File: src/rtl/rd53_sync_fe_pkg.sv
// Shared types and default constants for the synchronous front-end pixel control logic.
package rd53_sync_fe_pkg;

    localparam int unsigned DEF_TOT_W      = 4;
    localparam int unsigned DEF_BCID_W     = 8;
    localparam int unsigned DEF_AZ_PERIOD  = 256;
    localparam int unsigned DEF_AZ_LEN     = 4;
    localparam int unsigned DEF_SETTLE_LEN = 2;
    localparam int unsigned DEF_OVF_W      = 8;

    typedef enum logic [2:0] {
        StIdle,
        StAz,
        StSettle,
        StArmed,
        StTot
    } fe_state_e;

    typedef struct packed {
        logic [DEF_TOT_W-1:0]  tot;
        logic [DEF_BCID_W-1:0] bcid;
    } hit_t;

endpackage

File: src/rtl/rd53_sync_2ff.sv
// Two-flop synchroniser with asynchronous active-high reset.
module rd53_sync_2ff #(
    parameter int unsigned WIDTH = 1
) (
    input  logic             i_clk,
    input  logic             i_rst,
    input  logic [WIDTH-1:0] i_d,
    output logic [WIDTH-1:0] o_q
);

    logic [WIDTH-1:0] r_meta;
    logic [WIDTH-1:0] r_sync;

    always_ff @(posedge i_clk or posedge i_rst) begin
        if (i_rst) begin
            r_meta <= '0;
            r_sync <= '0;
        end else begin
            r_meta <= i_d;
            r_sync <= r_meta;
        end
    end

    assign o_q = r_sync;

endmodule

File: src/rtl/rd53_sync_fe_digital_ctrl.sv
// Pixel-side controller for the synchronous analog front end: autozero sequencing,
// time-over-threshold measurement and a single-entry hit output register.
module rd53_sync_fe_digital_ctrl
    import rd53_sync_fe_pkg::*;
#(
    parameter int unsigned TOT_W      = DEF_TOT_W,
    parameter int unsigned BCID_W     = DEF_BCID_W,
    parameter int unsigned AZ_PERIOD  = DEF_AZ_PERIOD,
    parameter int unsigned AZ_LEN     = DEF_AZ_LEN,
    parameter int unsigned SETTLE_LEN = DEF_SETTLE_LEN,
    parameter int unsigned OVF_W      = DEF_OVF_W
) (
    input  logic              i_clk,
    input  logic              i_rst,
    input  logic              i_enable,
    input  logic              i_disc_in,
    input  logic [BCID_W-1:0] i_bcid,
    input  logic              i_az_force,
    output logic              o_phi_az_to,
    output logic              o_strobe_to,
    output logic              o_hit_valid,
    input  logic              i_hit_ready,
    output logic [TOT_W-1:0]  o_hit_tot,
    output logic [BCID_W-1:0] o_hit_bcid,
    output logic [OVF_W-1:0]  o_ovf_cnt
);

    localparam int unsigned PH_MAX = (AZ_LEN > SETTLE_LEN) ? AZ_LEN : SETTLE_LEN;
    localparam int unsigned PH_W   = $clog2(PH_MAX + 1);
    localparam int unsigned TMR_W  = $clog2(AZ_PERIOD + 1);
    localparam logic [TOT_W-1:0] TOT_MAX = '1;
    localparam logic [OVF_W-1:0] OVF_MAX = '1;

    typedef struct packed {
        logic [TOT_W-1:0]  tot;
        logic [BCID_W-1:0] bcid;
    } hit_rec_t;

    fe_state_e         r_state;
    logic [PH_W-1:0]   r_ph_cnt;
    logic [TMR_W-1:0]  r_az_tmr;
    logic              r_az_pend;
    logic [TOT_W-1:0]  r_tot;
    logic [BCID_W-1:0] r_lead_bcid;
    logic              r_phi;
    logic              r_strobe;
    logic              r_ds_prev;
    hit_rec_t          r_hit;
    logic              r_hit_valid;
    logic [OVF_W-1:0]  r_ovf;

    logic w_ds;
    logic w_lead;
    logic w_expire;
    logic w_az_req;
    logic w_emit;

    rd53_sync_2ff #(
        .WIDTH (1)
    ) u_disc_sync (
        .i_clk (i_clk),
        .i_rst (i_rst),
        .i_d   (i_disc_in),
        .o_q   (w_ds)
    );

    always_ff @(posedge i_clk or posedge i_rst) begin
        if (i_rst) begin
            r_ds_prev <= 1'b0;
        end else begin
            r_ds_prev <= w_ds;
        end
    end

    assign w_lead   = w_ds & ~r_ds_prev;
    assign w_expire = (r_az_tmr == TMR_W'(AZ_PERIOD - 1));
    // Any of these pending, forced now, or timer expiry asks for an autozero.
    assign w_az_req = r_az_pend | i_az_force | w_expire;
    assign w_emit   = (r_state == StTot) && i_enable && !w_ds;

    always_ff @(posedge i_clk or posedge i_rst) begin
        if (i_rst) begin
            r_state     <= StIdle;
            r_ph_cnt    <= '0;
            r_az_tmr    <= '0;
            r_az_pend   <= 1'b0;
            r_tot       <= '0;
            r_lead_bcid <= '0;
            r_phi       <= 1'b0;
            r_strobe    <= 1'b0;
        end else if (!i_enable) begin
            r_state   <= StIdle;
            r_az_pend <= 1'b0;
            r_az_tmr  <= '0;
            r_phi     <= 1'b0;
            r_strobe  <= 1'b0;
        end else begin
            if ((r_state == StArmed || r_state == StTot) && !w_expire) begin
                r_az_tmr <= r_az_tmr + 1'b1;
            end
            unique case (r_state)
                StIdle: begin
                    r_state  <= StAz;
                    r_ph_cnt <= '0;
                    r_phi    <= 1'b1;
                end
                StAz: begin
                    if (r_ph_cnt == PH_W'(AZ_LEN - 1)) begin
                        r_state  <= StSettle;
                        r_ph_cnt <= '0;
                        r_phi    <= 1'b0;
                        r_az_tmr <= '0;
                    end else begin
                        r_ph_cnt <= r_ph_cnt + 1'b1;
                    end
                end
                StSettle: begin
                    if (r_ph_cnt == PH_W'(SETTLE_LEN - 1)) begin
                        r_state  <= StArmed;
                        r_strobe <= 1'b1;
                    end else begin
                        r_ph_cnt <= r_ph_cnt + 1'b1;
                    end
                end
                StArmed: begin
                    // A leading edge beats an autozero request; the request is kept pending.
                    if (w_lead) begin
                        r_state     <= StTot;
                        r_tot       <= TOT_W'(1);
                        r_lead_bcid <= i_bcid;
                        r_az_pend   <= w_az_req;
                    end else if (w_az_req) begin
                        r_state   <= StAz;
                        r_ph_cnt  <= '0;
                        r_phi     <= 1'b1;
                        r_strobe  <= 1'b0;
                        r_az_pend <= 1'b0;
                    end
                end
                StTot: begin
                    if (w_ds) begin
                        if (r_tot != TOT_MAX) begin
                            r_tot <= r_tot + 1'b1;
                        end
                        r_az_pend <= w_az_req;
                    end else if (w_az_req) begin
                        r_state   <= StAz;
                        r_ph_cnt  <= '0;
                        r_phi     <= 1'b1;
                        r_strobe  <= 1'b0;
                        r_az_pend <= 1'b0;
                    end else begin
                        r_state <= StArmed;
                    end
                end
                default: begin
                    r_state <= StIdle;
                end
            endcase
        end
    end

    always_ff @(posedge i_clk or posedge i_rst) begin
        if (i_rst) begin
            r_hit       <= '0;
            r_hit_valid <= 1'b0;
            r_ovf       <= '0;
        end else if (w_emit) begin
            // Accept in the same cycle frees the slot, so the new record loads without a bubble.
            if (!r_hit_valid || i_hit_ready) begin
                r_hit       <= '{tot: r_tot, bcid: r_lead_bcid};
                r_hit_valid <= 1'b1;
            end else if (r_ovf != OVF_MAX) begin
                r_ovf <= r_ovf + 1'b1;
            end
        end else if (r_hit_valid && i_hit_ready) begin
            r_hit_valid <= 1'b0;
        end
    end

    assign o_phi_az_to = r_phi;
    assign o_strobe_to = r_strobe;
    assign o_hit_valid = r_hit_valid;
    assign o_hit_tot   = r_hit.tot;
    assign o_hit_bcid  = r_hit.bcid;
    assign o_ovf_cnt   = r_ovf;

endmodule

File: config.mk
export PLATFORM = ihp-sg13g2
export DESIGN_NAME = rd53_sync_fe_digital_ctrl
export DESIGN_NICKNAME = d
export VERILOG_FILES = /design/src/rtl/rd53_sync_fe_pkg.sv /design/src/rtl/rd53_sync_2ff.sv /design/src/rtl/rd53_sync_fe_digital_ctrl.sv
export SDC_FILE = /design/constraint.sdc
export NUM_CORES = 1
export LEC_CHECK = 0
export ABC_CLOCK_PERIOD_IN_PS = 1700
export BUFFER_PORTS_ARGS = -buffer_cell sg13g2_buf_2
export CORE_ASPECT_RATIO = 0.75
export CORE_MARGIN = 25
export CORE_UTILIZATION = 55
export DETAILED_ROUTE_END_ITERATION = 16
export HOLD_SLACK_MARGIN = 0.08
export PLACE_DENSITY = 0.77
export SYNTH_ARGS = -nofsm -noshare
export SYNTH_HDL_FRONTEND = slang
export SYNTH_HIERARCHICAL = 1
export SYNTH_SLANG_ARGS = --single-unit
File: constraint.sdc
create_clock -name i_clk -period 1.7 [get_ports i_clk]
set_input_delay 0.34 -clock i_clk [delete_from_list [all_inputs] [get_ports i_clk]]
set_output_delay 0.34 -clock i_clk [all_outputs]
set_load 0.05 [all_outputs]
==> results of run 1 <==
[cell type report]
cell class | instances | area, µm² | area share
multi-input cells | 158 | 1740 | 0.342
flip-flops and latches | 54 | 2650 | 0.520
repair buffers | 56 | 475 | 0.0934
inverters | 15 | 85.3 | 0.0168
clock buffers | 9 | 131 | 0.0257
clock inverters | 2 | 10.9 | 0.00214
[state kept, by name, summed over array words and instances (netlist names)]
name / cells
o_ovf_cnt: 8
r_ph_cnt: 3
r_az_pend: 1
r_ds_prev: 1
o_hit_valid: 1
r_az_tmr: 9
o_phi_az_to: 1
o_hit_tot: 4
o_hit_bcid: 8
u_disc_sync/r_meta: 1
r_tot: 4
r_state: 3
o_strobe_to: 1
u_disc_sync/o_q: 1
r_lead_bcid: 8
[cell usage in the layout (no fill, tap or decap), drive strengths merged]
| cell | instances |
|---|---|
| buf | 65 |
| dfrbpq | 54 |
| o21ai | 21 |
| mux2 | 18 |
| inv | 17 |
| nand3 | 15 |
| nor2 | 14 |
| nand2 | 14 |
| xnor2 | 10 |
| nand4 | 8 |
| nor2b | 7 |
| a21oi | 7 |
| nor4 | 7 |
| nand2b | 5 |
| nor3 | 5 |
| and3 | 5 |
| xor2 | 5 |
| nand3b | 4 |
| and2 | 4 |
| a22oi | 4 |
| or2 | 2 |
| a221oi | 1 |
| or3 | 1 |
| a21o | 1 |
[metrics by stage]
stage	power (W)	util	instance area (µm²)	setup slack (ps)
4_1_cts	0.00234	0.643	5090	348
3_3_place_gp	0.00191	0.625	4950	416
2_1_floorplan	0.00187	-	4570	242
3_5_place_dp	0.00191	0.625	4950	341
6_report	0.00233	0.643	5090	367
5_1_grt	0.00240	0.643	5090	200
[cells by family (layout without fill, tap and decap cells)]
logic type,after synthesis,in the layout,share of synthesized area
mux,18,18,0.0715
flops,54,54,0.580
buf+inv,23,82,0.0393
compound gates,34,34,0.0723
xor+xnor,15,15,0.0477
simple gates,91,91,0.190
[worst max-delay path, stage by stage, from the launching register on]
cell	delay [ps]
dfrbpq_1	190
buf_1	150
nor2b_2	180
nand4_1	320
buf_1	210
mux2_1	160
[synthesized netlist by cell type, types with 2 or more instances]
master    number  share of area
inv_2          2         0.0032
mux2_1        18          0.072
buf_1          4         0.0064
nor4_1         5          0.012
nand3_1       15          0.030
buf_2          2         0.0040
a22oi_1        4         0.0095
nor3_1         5         0.0099
dfrbpq_1      54           0.58
nand3b_1       4          0.011
and3_1         5          0.014
buf_8          2          0.010
xor2_1         5          0.016
nor2_1        14          0.022
nor4_2         2         0.0095
nand2b_1       5         0.0099
o21ai_1       21          0.042
inv_1         13          0.016
and2_1         4         0.0079
nor2b_1        6          0.012
nand4_1        8          0.019
xnor2_1       10          0.032
nand2_1       14          0.022
a21oi_1        6          0.012
[power groups by stage]
stage	logic, W	registers, W	clock network, W
2_1_floorplan	0.0000742	0.00180	0
3_3_place_gp	0.000111	0.00179	0
3_5_place_dp	0.000112	0.00179	0
4_1_cts	0.000113	0.00177	0.000457
5_1_grt	0.000126	0.00177	0.000506
6_report	0.000113	0.00177	0.000446
[worst min-delay path by stage]
| stage | from | to | slack [ps] | cells after the start |
|---|---|---|---|---|
| final | i_disc_in | u_disc_sync/r_meta$_DFF_PP0_ | 200 | 1 |
| after global routing | i_disc_in | u_disc_sync/r_meta$_DFF_PP0_ | 170 | 1 |
| after CTS | i_disc_in | u_disc_sync/r_meta$_DFF_PP0_ | 190 | 1 |
| after detailed placement | u_disc_sync/r_meta$_DFF_PP0_ | u_disc_sync/o_q$_DFF_PP0_ | 190 | 0 |
| after global placement | u_disc_sync/r_meta$_DFF_PP0_ | u_disc_sync/o_q$_DFF_PP0_ | 180 | 0 |
| after floorplan | u_disc_sync/r_meta$_DFF_PP0_ | u_disc_sync/o_q$_DFF_PP0_ | 180 | 0 |
[layer usage]
layer,vias up,global-route usage,wire length [µm]
Metal1,983,-,-
Metal2,788,0.125,3640
Metal3,33,0.0860,3300
Metal4,0,0,201
Metal5,-,0,0
==> impl_metrics.env, run 1 <==
export IMPL_first_global_vias=1931
export IMPL_ys_ff_latch=54
export IMPL_ios=37
export IMPL_hold_violations=0
export IMPL_worst_r2r_endpoint="o_hit_bcid[3]$_DFFE_PP0P_"
export IMPL_status="finished, final reports clean"
export IMPL_cts_buffers=9
export IMPL_min_period_ps=1330
export IMPL_cts_setup_buffers=0
export IMPL_synth_cells=235
export IMPL_finalSetupViolCount=0
export IMPL_dieArea_um2=20000
export IMPL_globalplace_congestion=0.491
export IMPL_whs_ps=197
export IMPL_peakVddDrop_v=0.00512
export IMPL_cts_sinks=54
export IMPL_r2r_start="r_state[2]$_DFFE_PP0P_"
export IMPL_synth_distinct_cells=31
export IMPL_viasPerCell=6.14
export IMPL_slew_viol_final=0
export IMPL_antenna_found_initial=0
export IMPL_drive_gt1_frac=0.184
export IMPL_worstRegToRegCells=5
export IMPL_cp_max_fo=7
export IMPL_drc_errors=0
export IMPL_rsz0062_at_grt="false"
export IMPL_max_slew_margin=0.870
export IMPL_switchingPower_w=0.000332
export IMPL_placeableCoreArea_um2=7910
export IMPL_area_growth_pct=11.4
export IMPL_clock_skew_ps=3.09
export IMPL_clkLatencyLatePin_ps=230
export IMPL_cts_tree="built"
export IMPL_syn_nets=249
export IMPL_required_ps=1810
export IMPL_fin_crit_sh=0.784
export IMPL_cts_root_buffer="buf_4"
export IMPL_grt_util_all_layers=0.0516
export IMPL_grt_max_degree=9
export IMPL_overflow=0
export IMPL_htreeDepth=3
export IMPL_cts_resized=0
export IMPL_tns_ps=0
export IMPL_dp_cells=283
export IMPL_postRouteWirelength_um=7140
export IMPL_avgSynthCellArea_um2=19.4
export IMPL_crit_path_start_kind="flop"
export IMPL_ant_nets=0
export IMPL_cp_endpoint="o_hit_bcid[3]$_DFFE_PP0P_"
export IMPL_fin_cells=294
export IMPL_cts_clk_slew_worst_paths_ps=50
export IMPL_ys_seq_area_frac=0.580
export IMPL_syn_area_um2=4570
export IMPL_tightestPinTransition_ps=327
export IMPL_hold_path_class="input port to flop"
export IMPL_ctsHoldBuffers=0
export IMPL_worst_r2r_setup_slack_ps=370
export IMPL_fmax_mhz=750
export IMPL_drt_iter0_drc=96
export IMPL_num_rows=20
export IMPL_clock_path_buffers=2
export IMPL_path_class="flop to flop"
export IMPL_diodes=0
export IMPL_switching_share=0.143
export IMPL_synth_warning_count=4
export IMPL_fp_dieH_um=129
export IMPL_drv_fanout=0
export IMPL_start_util=0.577
export IMPL_io_buffers=36
export IMPL_p_seq_frac=0.760
export IMPL_power_leakage_nw=202
export IMPL_dp_hpwl_um=5700
export IMPL_grt_pass1_wl_um=11600
export IMPL_synth_ff_type="dfrbpq_1"
export IMPL_fillers=383
export IMPL_power_density_nw_per_um2=458
export IMPL_worstPathArrival_ps=1440
export IMPL_post_drt_wl_per_cell_um=24.3
export IMPL_p_int_w=0.00200
export IMPL_final_nets=308
export IMPL_crit_path_start="r_state[2]$_DFFE_PP0P_"
export IMPL_end_kind="flop"
export IMPL_dieWidth_um=155
export IMPL_first_pass_iters=4
export IMPL_maxCapViolations=0
export IMPL_dr_total_vias=1804
export IMPL_combPwrFrac=0.048
export IMPL_tap_cells=0
export IMPL_clkPwrFrac=0.191
Note: power is estimated with default switching activity, not from simulation.
==> inputs of run 2 (changes only) <==
--- a/config.mk
+++ b/config.mk
@@ -5,14 +5,14 @@
 export SDC_FILE = /design/constraint.sdc
 export NUM_CORES = 1
 export LEC_CHECK = 0
-export ABC_CLOCK_PERIOD_IN_PS = 1700
+export ABC_CLOCK_PERIOD_IN_PS = 1100
 export BUFFER_PORTS_ARGS = -buffer_cell sg13g2_buf_2
 export CORE_ASPECT_RATIO = 0.75
 export CORE_MARGIN = 25
-export CORE_UTILIZATION = 55
+export CORE_UTILIZATION = 51
 export DETAILED_ROUTE_END_ITERATION = 16
 export HOLD_SLACK_MARGIN = 0.08
-export PLACE_DENSITY = 0.77
+export PLACE_DENSITY = 0.75
 export SYNTH_ARGS = -nofsm -noshare
 export SYNTH_HDL_FRONTEND = slang
 export SYNTH_HIERARCHICAL = 1
==> constraint.sdc (replaced) <==
create_clock -name i_clk -period 1.1 [get_ports i_clk]
set_input_delay 0.22 -clock i_clk [delete_from_list [all_inputs] [get_ports i_clk]]
set_output_delay 0.22 -clock i_clk [all_outputs]
set_load 0.05 [all_outputs]
==> impl_metrics.env, run 2 (synthesized netlist as in run 1, its figures left out) <==
export IMPL_cts_clk_slew_worst_paths_ps=50
export IMPL_cts_sinks=54
export IMPL_peakVddDrop_v=0.0106
export IMPL_cts_root_buffer="buf_4"
export IMPL_grt_pass1_wl_um=12700
export IMPL_overflow=0
export IMPL_min_period_ps=1100
export IMPL_cp_num_buf_inv=2
export IMPL_layout_setup_ws_ps=-3.83
export IMPL_layout_commonest_cell="buf_2"
export IMPL_metal4_length_um=130
export IMPL_power_density_nw_per_um2=670
export IMPL_path_class="flop to flop"
export IMPL_hold_violations=0
export IMPL_tap_cells=0
export IMPL_postRouteWirelength_um=8300
export IMPL_dp_hpwl_um=6350
export IMPL_cpMostUsedCell="nor4_2"
export IMPL_crit_path_start_kind="flop"
export IMPL_first_global_vias=2079
export IMPL_area_growth_pct=22.0
export IMPL_maxCapViolations=0
export IMPL_drt_iter0_drc=99
export IMPL_fin_crit_sh=1.00
export IMPL_htreeDepth=3
export IMPL_dieWidth_um=159
export IMPL_end_kind="flop"
export IMPL_io_buffers=36
export IMPL_placeableCoreArea_um2=8610
export IMPL_highest_layer="Metal4"
export IMPL_dp_cells=304
export IMPL_ios=37
export IMPL_drc_errors=0
export IMPL_post_drt_wl_per_cell_um=25.0
export IMPL_globalplace_congestion=0.509
export IMPL_rsz0062_at_grt="true"
export IMPL_crit_slowest_cell="dfrbpq_1"
export IMPL_hold_path_class="input port to flop"
export IMPL_grt_util_all_layers=0.0521
export IMPL_viasPerCell=5.93
export IMPL_fin_total_pwr_w=0.00373
export IMPL_layout_common_cells="buf_2 (49), dfrbpq_1 (48), buf_1 (36)"
export IMPL_fmax_mhz=906
export IMPL_dr_total_vias=1970
export IMPL_largest_register="r_az_tmr"
export IMPL_power_leakage_nw=222
export IMPL_largest_reg_flops=9
export IMPL_status="finished with violations"
export IMPL_dieArea_um2=21000
export IMPL_drv_fanout=0
export IMPL_final_nets=341
export IMPL_num_rows=21
export IMPL_tns_ps=-5.76
export IMPL_clock_path_buffers=2
export IMPL_cts_tree="built"
export IMPL_diodes=0
export IMPL_drive_gt1_frac=0.268
export IMPL_max_slew_margin=0.908
export IMPL_slew_viol_final=0
export IMPL_tightestPinTransition_ps=230
export IMPL_violations="setup timing"
export IMPL_clock_skew_ps=11.1
export IMPL_whs_ps=175
export IMPL_critPathMaxStageDelay_ps=200
export IMPL_finalSetupViolCount=2
export IMPL_grt_max_degree=9
export IMPL_critPathTopFamily="simple AND/OR/NAND/NOR gates"
export IMPL_clkLatencyLatePin_ps=240
export IMPL_ant_nets=0
export IMPL_worstPathArrival_ps=1200
export IMPL_fin_cells=332
export IMPL_cts_buffers=9
export IMPL_fp_dieH_um=132
export IMPL_path_cells="nand4_1 -> buf_2 -> nor4_2 -> nor4_2 -> buf_1 -> nand2b_1 -> o21ai_1"
export IMPL_first_pass_iters=4
export IMPL_dpl_worst_slack_ps=-48.9
export IMPL_metal2Wirelength_um=4470
export IMPL_required_ps=1200
export IMPL_antenna_found_initial=0
export IMPL_start_util=0.530
export IMPL_wl_metal3_um=3700
export IMPL_cp_max_fo=3
==> run 2: cell types whose count changed in the layout (fill, tap and decap cells not counted), sizes merged <==
cell	previous run	this run
buf	65	102
dlygate4sd3	0	1
==> run 2: metal layers <==
metal	GRT usage	vias up
Metal5	0	-
Metal4	0	0
Metal3	0.0882	31
Metal2	0.124	888
Metal1	-	1051
==> run 2: what timing repair did <==
| action | 4_1_cts | 5_1_grt |
|---|---|---|
| hold endpoints to repair | 1 | 0 |
| pin swaps | 1 | 15 |
| gates resized for setup | 2 | 23 |
| setup endpoints to repair | 5 | 45 |
| hold buffers | 1 | 0 |
| setup buffers | 5 | 6 |
==> run 2: layout make-up <==
type / count / area, µm²
Clock buffer: 14 / 167
Timing Repair Buffer: 89 / 847
Fill cell: 421 / 3040
Inverter: 15 / 87.1
Clock inverter: 2 / 10.9
Sequential cell: 54 / 2660
Multi-Input combinational cell: 158 / 1800
==> run 2: worst reg2reg max path, stage delays in order (launching register included) <==
cell and delay, ps:
dfrbpq_1 200, nand4_1 130, buf_2 120, nor4_2 150
nor4_2 100, buf_1 90, nand2b_1 80, o21ai_1 100
==> run 2: worst paths after layout <==
check | from | to | slack, ps | depth (start not counted)
min in group asynchronous | i_rst | u_disc_sync/o_q$_DFF_PP0_ | 190 | 2
min | i_bcid[3] | r_lead_bcid[3]$_DFFE_PP0P_ | 170 | 2
max | r_az_tmr[3]$_DFF_PP0_ | o_phi_az_to$_DFFE_PP0P_ | -4 | 7
min reg2reg | u_disc_sync/r_meta$_DFF_PP0_ | u_disc_sync/o_q$_DFF_PP0_ | 200 | 0
max reg2reg | r_az_tmr[3]$_DFF_PP0_ | o_phi_az_to$_DFFE_PP0P_ | -4 | 7
max in group asynchronous | i_rst | r_az_tmr[6]$_DFF_PP0_ | 530 | 3
==> run 2: power breakdown <==
part           switching, W  total [W]  internal (W)
combinational      0.000117   0.000212     0.0000944
sequential        0.0000274    0.00274       0.00271
clock              0.000424   0.000783      0.000358
==> run 2: stage by stage <==
stage / instance area [µm²] / util
5_1_grt: 5570 / 0.647
3_3_place_gp: 5180 / 0.602
6_report: 5570 / 0.647
3_5_place_dp: 5180 / 0.602
2_1_floorplan: 4570 / -
4_1_cts: 5420 / 0.630
==> inputs of run 3 (changes only) <==
--- a/config.mk
+++ b/config.mk
@@ -10,10 +10,10 @@
 export CORE_ASPECT_RATIO = 0.75
 export CORE_MARGIN = 25
 export CORE_UTILIZATION = 51
+export CTS_CLUSTER_DIAMETER = 60
 export DETAILED_ROUTE_END_ITERATION = 16
 export HOLD_SLACK_MARGIN = 0.08
 export PLACE_DENSITY = 0.75
 export SYNTH_ARGS = -nofsm -noshare
 export SYNTH_HDL_FRONTEND = slang
-export SYNTH_HIERARCHICAL = 1
 export SYNTH_SLANG_ARGS = --single-unit
==> impl_metrics.env, run 3 <==
export IMPL_layout_common_cells="buf_1 (53), buf_2 (47), dfrbpq_1 (44)"
export IMPL_hold_path_class="input port to flop"
export IMPL_peakVddDrop_v=0.00962
export IMPL_grt_pass1_wl_um=12800
export IMPL_crit_slowest_cell="nand4_1"
export IMPL_first_global_vias=2152
export IMPL_path_class="flop to flop"
export IMPL_final_nets=359
export IMPL_worstPathArrival_ps=1250
export IMPL_fin_crit_sh=1.03
export IMPL_r2r_start="r_state[2]$_DFFE_PP0P_"
export IMPL_dieWidth_um=160
export IMPL_hp_start="i_bcid[2]"
export IMPL_holdPathStages=2
export IMPL_cts_sinks=54
export IMPL_slew_viol_final=0
export IMPL_max_slew_margin=0.907
export IMPL_ys_ff_latch=54
export IMPL_start_util=0.531
export IMPL_fin_total_pwr_w=0.00368
export IMPL_worstRegToRegCells=6
export IMPL_crit_path_start="r_state[2]$_DFFE_PP0P_"
export IMPL_power_leakage_nw=213
export IMPL_synth_area_leaders="dfrbpq_1 (58%), mux2_1 (8.3%), xnor2_1 (4.7%), nor2_1 (2.8%), o21ai_1 (2.8%)"
export IMPL_path_cells="nor2b_2 -> nand4_1 -> a21oi_2 -> buf_2 -> nand2_2 -> xnor2_1"
export IMPL_multi_input_area_um2=1930
export IMPL_syn_area_um2=4590
export IMPL_placeableCoreArea_um2=8650
export IMPL_cts_clk_slew_worst_paths_ps=50
export IMPL_overflow=0
export IMPL_io_buffers=36
export IMPL_cts_tree="built"
export IMPL_syn_nets=254
export IMPL_cts_root_buffer="buf_4"
export IMPL_drive_gt1_frac=0.271
export IMPL_fillers=407
export IMPL_drc_errors=0
export IMPL_synth_warning_count=1
export IMPL_drv_fanout=0
export IMPL_htreeDepth=3
export IMPL_drt_iter0_drc=90
export IMPL_post_drt_wl_per_cell_um=23.4
export IMPL_cp_max_fo=6
export IMPL_maxCapViolations=0
export IMPL_hold_violations=0
export IMPL_min_period_ps=1130
export IMPL_dpl_worst_slack_ps=-30.0
export IMPL_critPathMaxStageDelay_ps=240
export IMPL_diodes=0
export IMPL_yosys_top_cells_count="dfrbpq_1 (54), mux2_1 (21), nor2_1 (18), nand2_1 (16), xnor2_1 (15)"
export IMPL_regArea_um2=2660
export IMPL_fin_cells=350
export IMPL_tns_ps=-82.4
export IMPL_layout_setup_ws_ps=-33.4
export IMPL_area_growth_pct=26.0
export IMPL_dr_total_vias=2036
export IMPL_clkLatencyLatePin_ps=230
export IMPL_globalplace_congestion=0.480
export IMPL_num_rows=21
export IMPL_synth_most_common_cell="dfrbpq_1"
export IMPL_dp_hpwl_um=6260
export IMPL_synth_ff_type="dfrbpq_1"
export IMPL_rsz0062_at_grt="true"
export IMPL_postRouteWirelength_um=8190
export IMPL_dp_cells=322
export IMPL_first_pass_iters=4
export IMPL_ys_seq_area_frac=0.577
export IMPL_synth_cells=240
export IMPL_power_density_nw_per_um2=637
export IMPL_required_ps=1210
export IMPL_synth_distinct_cells=26
export IMPL_ant_nets=0
export IMPL_viasPerCell=5.82
export IMPL_fp_dieH_um=132
export IMPL_violations="setup timing"
export IMPL_clock_skew_ps=8.83
export IMPL_clock_path_buffers=2
export IMPL_layout_commonest_cell="buf_1"
export IMPL_antenna_found_initial=0
export IMPL_fmax_mhz=882
export IMPL_cts_buffers=9
export IMPL_ios=37
export IMPL_grt_util_all_layers=0.0526
export IMPL_largest_reg_flops=9
export IMPL_tightestPinTransition_ps=232
export IMPL_tap_cells=0
export IMPL_dieArea_um2=21100
export IMPL_grt_max_degree=9
export IMPL_status="finished with violations"
export IMPL_end_kind="flop"
export IMPL_yosysTopAreaCell="dfrbpq_1"
export IMPL_avgSynthCellArea_um2=19.1
export IMPL_synth_top_area_share=0.577
export IMPL_largest_register="r_az_tmr"
export IMPL_finalSetupViolCount=6
export IMPL_crit_path_start_kind="flop"
-- run 3: cell types whose count changed after synthesis, moves of 3 or more --
cell / before / now
xor2_1: 5 / 2
a21oi_1: 6 / 10
mux2_1: 18 / 21
nor3_1: 5 / 9
nand3_1: 15 / 9
o21ai_1: 21 / 14
and3_1: 5 / 2
buf_1: 4 / 10
nor2_1: 14 / 18
xnor2_1: 10 / 15
-- run 3: metrics by stage --
stage	hold slack, ps	cell area, µm²	utilization
floorplan	184	4620	-
global route	148	5780	0.668
finish	174	5780	0.668
CTS	166	5520	0.639
global placement	185	5320	0.615
detailed placement	199	5320	0.615
-- run 3: critical path, delay by kind of cell, from the launching register on --
kind                      cells  cell delay, ps
xor gates and xnor gates      1              90
and+or+nand+nor               3             430
buffers and inverters         1             130
DFF                           1             200
AOI/OAI and AO/OA             1             180
-- run 3: area by class of cell --
cell class	count	area share
inverter	11	0.0107
timing repair buffer	104	0.163
sequential	54	0.461
multi-input combinational	165	0.335
clock buffer	14	0.0289
clock inverter	2	0.00188
-- run 3: what timing repair did --
item	4_1_cts	5_1_grt
pin swaps	4	12
resized for setup	2	33
setup buffers	1	11
hold buffers	1	0
endpoints found under the setup margin	9	40
hold endpoints to repair	1	0
-- run 3: worst paths after layout --
path | endpoint | slack (ps)
min in group asynchronous | r_az_pend$_DFFE_PP0P_ | 240
min | r_lead_bcid[2]$_DFFE_PP0P_ | 170
max | o_ovf_cnt[1]$_DFFE_PP0P_ | -30
max in group asynchronous | o_hit_bcid[6]$_DFFE_PP0P_ | 540
min reg2reg | u_disc_sync.o_q$_DFF_PP0_ | 210
max reg2reg | o_ovf_cnt[1]$_DFFE_PP0P_ | -30
-- run 3: kinds of logic after synthesis --
logic type      count (synthesis)  synth area share
xor+xnor                       17            0.0538
flops                          54             0.577
buf+inv                        21            0.0289
simple gates                   96             0.192
compound gates                 31            0.0656
mux                            21            0.0830
-- run 3: power by group --
part / switching [W] / internal, W
registers: 0.0000247 / 0.00269
clock network: 0.000400 / 0.000358
logic: 0.000115 / 0.0000934
-- run 3: routing by layer --
metal,part of all wire,routed length [µm],up-vias,track usage
Metal1,-,-,1098,-
Metal2,0.56,4550,893,0.131
Metal3,0.41,3400,45,0.0842
Metal4,0.029,241,0,0.000853
Metal5,0,0,-,0
